==> config.mk <==
export PLATFORM = asap7
export DESIGN_NAME = controller
export DESIGN_NICKNAME = d
export VERILOG_FILES = /design/src/rtl/controller.sv
export SDC_FILE = /design/constraint.sdc
export NUM_CORES = 1
export LEC_CHECK = 0
export BUFFER_PORTS_ARGS = -buffer_cell BUFx2_ASAP7_75t_R
export CAP_MARGIN = 20
export CORE_AREA = 1 1 5.1 5.3
export CORNER = BC
export CTS_BUF_LIST = BUFx4_ASAP7_75t_R
export CTS_CLUSTER_SIZE = 14
export DETAILED_ROUTE_END_ITERATION = 8
export DIE_AREA = 0 0 6.1 6.3
export GPL_TIMING_DRIVEN = 0
export SKIP_LAST_GASP = 1
export SYNTH_ARGS = -nofsm -noshare
export SYNTH_HDL_FRONTEND = slang
export SYNTH_SLANG_ARGS = --single-unit
==> constraint.sdc <==
# times in ps, capacitances in fF
create_clock -name clk -period 180 [get_ports clk]
set_input_delay 36 -clock clk [delete_from_list [all_inputs] [get_ports clk]]
set_output_delay 36 -clock clk [all_outputs]
set_load 5 [all_outputs]
==> src/rtl/controller.sv <==
// Eight-phase instruction sequencer for the accumulator CPU.
// Outputs decode the current phase, opcode and zero flag.
module controller #(
  parameter bit HALT_STICKY = 1'b1
) (
  input  logic       clk,
  input  logic       rst_n,
  input  logic [2:0] opcode,
  input  logic       is_zero,
  output logic       sel,
  output logic       rd,
  output logic       ld_ir,
  output logic       inc_pc,
  output logic       halt,
  output logic       ld_pc,
  output logic       data_e,
  output logic       ld_ac,
  output logic       wr,
  output logic [2:0] phase
);

  localparam logic [2:0] INST_ADDR  = 3'd0;
  localparam logic [2:0] INST_FETCH = 3'd1;
  localparam logic [2:0] INST_LOAD  = 3'd2;
  localparam logic [2:0] IDLE       = 3'd3;
  localparam logic [2:0] OP_ADDR    = 3'd4;
  localparam logic [2:0] OP_FETCH   = 3'd5;
  localparam logic [2:0] ALU_OP     = 3'd6;
  localparam logic [2:0] STORE      = 3'd7;

  localparam logic [2:0] OPC_HLT = 3'b000;
  localparam logic [2:0] OPC_SKZ = 3'b001;
  localparam logic [2:0] OPC_ADD = 3'b010;
  localparam logic [2:0] OPC_AND = 3'b011;
  localparam logic [2:0] OPC_XOR = 3'b100;
  localparam logic [2:0] OPC_LDA = 3'b101;
  localparam logic [2:0] OPC_STO = 3'b110;
  localparam logic [2:0] OPC_JMP = 3'b111;

  logic [2:0] state_q, state_d;
  logic       halted_q, halted_d;
  logic       alu_op, is_hlt, frz;

  assign alu_op = (opcode == OPC_ADD) || (opcode == OPC_AND) ||
                  (opcode == OPC_XOR) || (opcode == OPC_LDA);
  assign is_hlt = (opcode == OPC_HLT);
  // Sticky halt: once frozen, opcode no longer matters.
  assign frz    = HALT_STICKY && (is_hlt || halted_q);
  assign phase  = state_q;

  always_comb begin
    state_d  = state_q;
    halted_d = halted_q;
    if (!halted_q) begin
      case (state_q)
        INST_ADDR:  state_d = INST_FETCH;
        INST_FETCH: state_d = INST_LOAD;
        INST_LOAD:  state_d = IDLE;
        IDLE:       state_d = OP_ADDR;
        OP_ADDR: begin
          if (HALT_STICKY && is_hlt) halted_d = 1'b1;
          else                       state_d  = OP_FETCH;
        end
        OP_FETCH:   state_d = ALU_OP;
        ALU_OP:     state_d = STORE;
        STORE:      state_d = INST_ADDR;
        default:    state_d = INST_ADDR;
      endcase
    end
  end

  always_ff @(posedge clk) begin
    if (!rst_n) begin
      state_q  <= INST_ADDR;
      halted_q <= 1'b0;
    end else begin
      state_q  <= state_d;
      halted_q <= halted_d;
    end
  end

  always_comb begin
    sel    = 1'b0;
    rd     = 1'b0;
    ld_ir  = 1'b0;
    inc_pc = 1'b0;
    halt   = 1'b0;
    ld_pc  = 1'b0;
    data_e = 1'b0;
    ld_ac  = 1'b0;
    wr     = 1'b0;
    case (state_q)
      INST_ADDR: sel = 1'b1;
      INST_FETCH: begin
        sel = 1'b1;
        rd  = 1'b1;
      end
      INST_LOAD, IDLE: begin
        sel   = 1'b1;
        rd    = 1'b1;
        ld_ir = 1'b1;
      end
      OP_ADDR: begin
        halt   = is_hlt || halted_q;
        inc_pc = !frz;
      end
      OP_FETCH: rd = alu_op;
      ALU_OP: begin
        rd     = alu_op;
        inc_pc = (opcode == OPC_SKZ) && is_zero;
        ld_pc  = (opcode == OPC_JMP);
        data_e = (opcode == OPC_STO);
      end
      STORE: begin
        rd     = alu_op;
        ld_ac  = alu_op;
        ld_pc  = (opcode == OPC_JMP);
        inc_pc = (opcode == OPC_JMP);
        data_e = (opcode == OPC_STO);
        wr     = (opcode == OPC_STO);
      end
      default: sel = 1'b1;
    endcase
  end

endmodule

Word-level counts from Yosys, hierarchy flattened
Cells that the tools add are included.
{"block": "classes", "eq_ne": 15, "mux": 14, "bitwise": 1, "n_reduce_logical": 14}
{"operator": "equality test 3 bit (second input constant)", "n": 8}
{"operator": "one-hot mux 3 bit (8 select lines)", "n": 1}
{"operator": "equality test 3 x 2 -> 1 bit (second input constant)", "n": 4}
{"operator": "two-way mux 1 bit", "n": 10}
{"operator": "equality test 3 x 1 -> 1 bit (second input constant)", "n": 2}
{"operator": "zero test 3 bit", "n": 2}
{"operator": "OR reduction 3 bit", "n": 2}
{"operator": "logical OR 1 bit", "n": 4}
{"operator": "OR reduction 2 bit", "n": 2}
{"operator": "OR reduction 4 bit", "n": 1}
{"operator": "two-way mux 3 bit", "n": 1}
{"operator": "one-hot mux 1 bit (3 select lines)", "n": 1}
{"operator": "inequality test 2 bit (second input constant)", "n": 1}
{"operator": "one-hot mux 1 bit (2 select lines)", "n": 1}
{"operator": "AND reduction 2 bit", "n": 1}
{"operator": "logical AND 1 bit", "n": 1}
{"operator": "zero test 1 bit", "n": 1}
{"operator": "inverter 1 bit", "n": 1}
{"block": "totals", "regBits": 4, "in_bits": 6, "word_cells": 46}

Longest topological paths before layout
Gate-level depths: netlist of run 1.
{"block": "depth", "ltp_word": 5, "mapped_depth": 4, "mapped_depth_nobuf": 3}

Least setup slack after synthesis of run 1
No wires, ideal clock.
{"block": "synth_path", "kind": "reg2out", "from": "reg state_q[2] (netlist: phase[2])", "to": "out wr", "arrival_ps": 126.6, "required_time_ps": 144.0, "path_slack_ps": 17.4, "path_stages_with_launch": 4, "path_cell_list": "DFFHQNx1 BUFx4f OR5x1 INVx1"}
{"block": "synth_between", "elab_chain_cells": 2}
{"element": "start, declared", "line": "40", "text": "logic [2:0] state_q, state_d;"}
{"element": "start signal, assigned", "line": "77", "text": "state_q <= state_d;"}
{"element": "equality test 3 bit", "line": "92", "text": "case (state_q)"}
{"element": "two-way mux 1 bit", "line": "92"}
{"element": "end, declared", "line": "18", "text": "output logic wr,"}
No other way between the ends.

Worst setup path in the final report of run 1
{"block": "layout_path", "from": "reg state_q[0] (netlist: phase[0])", "to": "out inc_pc"}
{"block": "layout_between", "elab_chain_cells": 2, "word_cells_on_any_way": 4, "cone_classes": "3 x eq/ne; 1 x mux"}
{"element": "equality test 3 bit", "line": "92"}
{"element": "one-hot mux 1 bit (3 select lines) (*)", "line": "92"}
{"element": "end, declared", "line": "13", "text": "output logic inc_pc,"}
Mark *: on every way between the ends. The rest lies on a longest branch, timed or not.

==> flow_metrics.py, run 1 <==
metrics = {
    "yosys": {
        "synth.top_cell.area_share": 0.232,
        "yosysUniqueCellTypes": 23,
        "syn-cell-area_um2": 5.03,
        "synth_seq_area_share": 0.232,
        "synth_top_cell_by_area": "DFFHQNx1",
        "syn-num-nets": 49,
        "synth-seq-cells": 4,
        "yosys-top-cells-area": "DFFHQNx1 23%, AND3x1 7.0%, AND2x2 5.2%",
        "synth.avg_cell_area_um2": 0.117,
        "netlist_instances": 43,
        "yosysWarnings": 1,
    },
    "route": {
        "drt-initial-drc-count": 1,
        "ant_nets": 0,
        "wl_um": 122,
        "drc": 0,
        "vias": 497,
        "via_per_inst": 4.87,
        "wire_per_inst_um": 1.20,
        "m2_length_um": 46,
        "wl_m4_um": 10,
        "wl_m3_um": 56,
        "drtPass1Iterations": 2,
    },
    "timing": {
        "fin_crit_ps": 190,
        "finalHoldViolCount": 0,
        "clock_skew_ps": 0.386,
        "finalSetupViolCount": 2,
        "max_slew_margin": 0.875,
        "slew_viol_final": 0,
        "worst_pin_slew_ps": 40.1,
        "fin_crit_sh": 1.05,
        "rsz0062_at_grt": "yes",
        "setup_tns_ps": -9.80,
        "fmaxAchievable_mhz": 5270,
        "finalWorstSetupSlack_ps": -9.66,
    },
    "clock_network": {
        "clock-root-buffer": "BUFx4",
        "path_clk_slew_ps": 7,
        "cts.sinks": 4,
        "clock_latency_ps": 33,
        "cts_hold_buf": 0,
        "clock_path_buffers": 2,
        "cts_tree": "built",
        "cts_buffers": 3,
        "htree_levels": 1,
    },
    "global_routing": {
        "track_usage": 0.0438,
        "grt_overflow_total": 0,
        "first_global_vias": 541,
        "grt_max_degree": 7,
        "grt_pass1_wl_um": 214,
    },
    "placement": {
        "dp_cells": 90,
        "dp_hpwl_um": 86.3,
        "place_area_um2": 7.14,
        "gp_congestion": 0.502,
        "port_buffers": 17,
    },
    "finish": {
        "final_common_cell": "BUFx3",
        "drive_above_1_share": 0.653,
        "fin_util": 0.524,
        "area_growth_pct": 71.0,
        "final-seq-area_um2": 1.17,
        "multi_input_area_um2": 3.24,
        "fill_cells": 100,
        "layout_common_cells": "15 x BUFx3, 9 x BUFx2, 5 x BUFx6f, 4 x AND3x1, 4 x DFFHQNx1",
        "fin_area_um2": 8.60,
        "num_antenna_cells": 0,
        "final_cells": 102,
        "fin_nets": 80,
    },
    "critical_path": {
        "cp_max_fo": 6,
        "rr_endpoint": "phase[0]$_SDFFE_PN0P_",
        "worst_r2r_path_depth": 6,
        "start_kind": "register",
        "r2r_start": "phase[0]$_SDFFE_PN0P_",
        "crit_arrival_ps": 154,
        "crit_path_end_kind": "primary output",
        "critical_path_required_ps": 144,
        "rrSetupSlack_ps": 49,
        "worstSetupPathType": "register to primary output",
    },
    "power": {
        "ir_drop_uv": 4510,
        "leakagePower_nw": 6.09,
        "powerDensity_mw_per_mm2": 17200,
    },
    "hold_path": {
        "whs_endpoint": "phase[2]$_SDFFE_PN0P_",
        "hold_start": "rst_n",
        "hp-class": "input pin to register",
        "hold_depth": 2,
    },
    "floorplanning": {
        "die_y_um": 6.30,
        "ioPinCount": 18,
        "die_width_um": 6.10,
        "rows": 15,
        "coreArea_um2": 16.4,
        "die-area_um2": 38.4,
        "initial_utilization": 0.307,
    },
    "run_status": {
        "outcome": "complete, but fails checks",
        "violations": "setup timing",
    },
    "run": {
        "maxCapViolCount": 0,
    },
}
[state kept, by name (all words and copies together) (netlist names)]
name and count:
phase 3, halted_q 1
[timing repair]
item / CTS / global route
pin swaps: 2 / 4
setup endpoints to repair: 6 / 8
resized for setup: 9 / 7
setup buffers: 7 / 2
endpoints found under the hold margin: 0 / 0
[power breakdown]
part           internal, mW  total [mW]  switching (mW)
sequential           0.0361      0.0372         0.00111
combinational        0.0295      0.0582          0.0287
clock                0.0394      0.0524          0.0130
total                 0.105       0.148          0.0428
[through the flow]
stage / setup slack, ps / hold WS, ps / power (mW)
floorplan: 17.4 / 35.5 / 0.0706
global placement: 11.7 / 52.6 / 0.0822
detailed placement: 11.3 / 52.6 / 0.0822
CTS: -9.70 / 18.0 / 0.144
global route: -13.4 / 18.1 / 0.152
finish: -9.66 / 18.6 / 0.148
[worst max-delay path: stages, from the launching register on]
cell,delay (ps)
DFFHQNx1,36
BUFx6f,17
NAND2x2,12
NOR2x2,9
AO33x2,30
BUFx6f,15
[kinds of logic (layout without fill, tap and decap cells)]
family / count (synthesis) / count (layout) / synth area share
compound gates: 8 / 8 / 0.197
buf+inv: 9 / 38 / 0.136
xor+xnor: 1 / 1 / 0.0319
simple gates: 21 / 21 / 0.403
flops: 4 / 4 / 0.232
[worst max path at each step]
| stage | start | endpoint | slack (ps) | cells past startpoint |
|---|---|---|---|---|
| final | phase[0]$_SDFFE_PN0P_ | inc_pc | -10 | 5 |
| after global routing | phase[0]$_SDFFE_PN0P_ | inc_pc | -13 | 5 |
| after CTS | phase[1]$_SDFFE_PN0P_ | inc_pc | -10 | 5 |
| after detailed placement | opcode[2] | inc_pc | 11 | 4 |
| after global placement | opcode[2] | inc_pc | 12 | 4 |
| after floorplan | phase[2]$_SDFFE_PN0P_ | wr | 17 | 3 |
[synth_stat cells]
| master | n |
|---|---|
| BUFx4f | 2 |
| OA31x2 | 1 |
| BUFx6f | 1 |
| NOR2x2 | 1 |
| OR4x1 | 1 |
| OR3x1 | 2 |
| OR2x2 | 1 |
| AO33x2 | 1 |
| INVx1 | 3 |
| NAND2x2 | 1 |
| AO21x1 | 3 |
| INVx2 | 3 |
| AND2x2 | 3 |
| AND3x1 | 4 |
| OA21x2 | 1 |
| DFFHQNx1 | 4 |
| OAI22x1 | 1 |
| AND4x1 | 2 |
| XOR2x2 | 1 |
| OR5x1 | 1 |
| OA211x2 | 1 |
| NOR2x1 | 2 |
| NAND2x1 | 3 |
[final cells by class]
type                            instances  share of cell area
Timing Repair Buffer                   26               0.263
Multi-Input combinational cell         30               0.376
Inverter                                6              0.0373
Tap cell                               30               0.102
Buffer                                  3              0.0508
Clock buffer                            3              0.0356
Sequential cell                         4               0.136
[routing by layer]
layer / track usage / part of all wire
M7: 0 / 0
M5: 0.0316 / 0.074
M3: 0.0797 / 0.46
M4: 0.0218 / 0.082
M6: 0 / 0
M2: 0.0838 / 0.38
Power figures use the tool's default switching activity.
==> inputs of run 2 (changes only) <==
--- a/config.mk
+++ b/config.mk
@@ -9,7 +9,6 @@
 export CAP_MARGIN = 20
 export CORE_AREA = 1 1 5.1 5.3
 export CORNER = BC
-export CTS_BUF_LIST = BUFx4_ASAP7_75t_R
 export CTS_CLUSTER_SIZE = 14
 export DETAILED_ROUTE_END_ITERATION = 8
 export DIE_AREA = 0 0 6.1 6.3
==> run 2 against run 1 <==
The flow still finishes with violations (setup timing). Largest power group unchanged. Maximum frequency up 4.5%. Total power down 14%. Global-route usage down 0.077 points. Flip-flop and latch count unchanged. First-iteration DRC count unchanged. Sequential share of layout area up 0.53 points. Sequential power about the same. Clock-buffer cell count unchanged. Cell count down 0.98%. Setup slack better by 8.2 ps. Register-to-register slack about the same.
==> flow_metrics.py, run 2 (synthesis gave the netlist of run 1 again) <==
metrics = {
    "placement": {
        "gp_congestion": 0.502,
        "dp_cells": 90,
        "dp_hpwl_um": 86.3,
        "port_buffers": 17,
        "preCtsSetupSlack_ps": 11.3,
        "place_area_um2": 7.14,
    },
    "timing": {
        "finalSetupViolCount": 1,
        "hold-worst-slack_ps": 26.4,
        "max_slew_margin": 0.875,
        "finalWorstSetupSlack_ps": -1.44,
        "slew_viol_final": 0,
        "setup_tns_ps": -1.44,
        "worst_pin_slew_ps": 39.9,
        "clock_skew_ps": 0.727,
        "finalHoldViolCount": 0,
        "fin_crit_sh": 1.01,
        "fmaxAchievable_mhz": 5510,
        "fin_crit_ps": 181,
        "rsz0062_at_grt": "yes",
    },
    "power": {
        "leakagePower_nw": 5.69,
        "power_mw": 0.127,
        "ir_drop_uv": 3630,
        "powerDensity_mw_per_mm2": 15300,
    },
    "critical_path": {
        "cp_max_fo": 6,
        "start_kind": "register",
        "worst_r2r_path_depth": 6,
        "rr_endpoint": "phase[2]$_SDFFE_PN0P_",
        "crit_arrival_ps": 145,
        "crit_path_end_kind": "primary output",
        "rrSetupSlack_ps": 49,
        "worstSetupPathType": "register to primary output",
        "critical_path_required_ps": 144,
        "r2r_start": "phase[0]$_SDFFE_PN0P_",
    },
    "clock_network": {
        "cts.sinks": 4,
        "htree_levels": 1,
        "path_clk_slew_ps": 7,
        "cts_buffers": 3,
        "clock_path_buffers": 2,
        "clock_latency_ps": 25,
        "cts_tree": "built",
        "cts_hold_buf": 0,
        "clock-root-buffer": "BUFx2",
    },
    "floorplanning": {
        "initial_utilization": 0.307,
        "die_width_um": 6.10,
        "die_y_um": 6.30,
        "coreArea_um2": 16.4,
        "ioPinCount": 18,
        "rows": 15,
        "die-area_um2": 38.4,
    },
    "finish": {
        "layout_common_cells": "17 x BUFx2, 10 x BUFx3, 4 x BUFx6f, 4 x AND3x1, 4 x DFFHQNx1",
        "fin_nets": 79,
        "num_antenna_cells": 0,
        "largest_reg_flops": 3,
        "final_common_cell": "BUFx2",
        "drive_above_1_share": 0.648,
        "fin_util": 0.505,
        "final-seq-area_um2": 1.17,
        "fin_area_um2": 8.28,
        "area_growth_pct": 64.6,
        "fill_cells": 105,
        "multi_input_area_um2": 3.24,
        "final_cells": 101,
    },
    "route": {
        "drt-initial-drc-count": 1,
        "m2_length_um": 43,
        "wl_m4_um": 10,
        "wire_per_inst_um": 1.17,
        "drtPass1Iterations": 2,
        "wl_um": 118,
        "via_per_inst": 4.74,
        "wl_m3_um": 55,
        "ant_nets": 0,
        "vias": 479,
        "drc": 0,
    },
    "run_status": {
        "outcome": "complete, but fails checks",
        "violations": "setup timing",
    },
    "global_routing": {
        "grt_overflow_total": 0,
        "grt_pass1_wl_um": 209,
        "first_global_vias": 531,
        "grt_max_degree": 9,
        "track_usage": 0.0431,
    },
    "hold_path": {
        "whs_endpoint": "phase[2]$_SDFFE_PN0P_",
        "hold_depth": 2,
        "hold_start": "rst_n",
        "hp-class": "input pin to register",
    },
    "run": {
        "maxCapViolCount": 0,
    },
}
## run 2: area by class of cell
class | count | share of cell area
clock buffers | 3 | 0.0264
inverters | 6 | 0.0370
well taps | 30 | 0.106
flip-flops and latches | 4 | 0.141
multi-input cells | 30 | 0.391
repair buffers | 25 | 0.246
plain buffers | 3 | 0.0528
## run 2: power breakdown
part / total [mW] / switching [mW] / internal, mW
logic: 0.0546 / 0.0278 / 0.0268
clock network: 0.0348 / 0.0128 / 0.0219
registers: 0.0373 / 0.00111 / 0.0362
total: 0.127 / 0.0418 / 0.0849
## run 2: repair_timing
action / 4_1_cts / 5_1_grt
hold endpoints to repair: 0 / 0
setup buffers: 5 / 3
pin swaps: 2 / 2
resized for setup: 6 / 2
setup endpoints to repair: 4 / 3
## run 2: how the worst max path moves through the flow
stage | start | to | slack [ps] | depth (start not counted)
after detailed placement | opcode[2] | inc_pc | 11 | 4
after CTS | phase[1]$_SDFFE_PN0P_ | inc_pc | -2 | 5
after global placement | opcode[2] | inc_pc | 12 | 4
after global routing | phase[0]$_SDFFE_PN0P_ | inc_pc | -6 | 5
final | phase[0]$_SDFFE_PN0P_ | inc_pc | -1 | 5
after floorplan | phase[2]$_SDFFE_PN0P_ | wr | 17 | 3
## run 2: metal layers
layer,global-route usage,share of wire,vias up
M1,-,-,205
M2,0.0817,0.36,243
M3,0.0781,0.47,21
M4,0.0218,0.085,10
M5,0.0316,0.068,0
M6,0,0,0
M7,0,0,-
## run 2: worst max-delay path: stages, from the launching register on
cell	delay, ps
DFFHQNx1	36
BUFx6f	17
NAND2x2	12
NOR2x2	9
AO33x2	30
BUFx6f	15
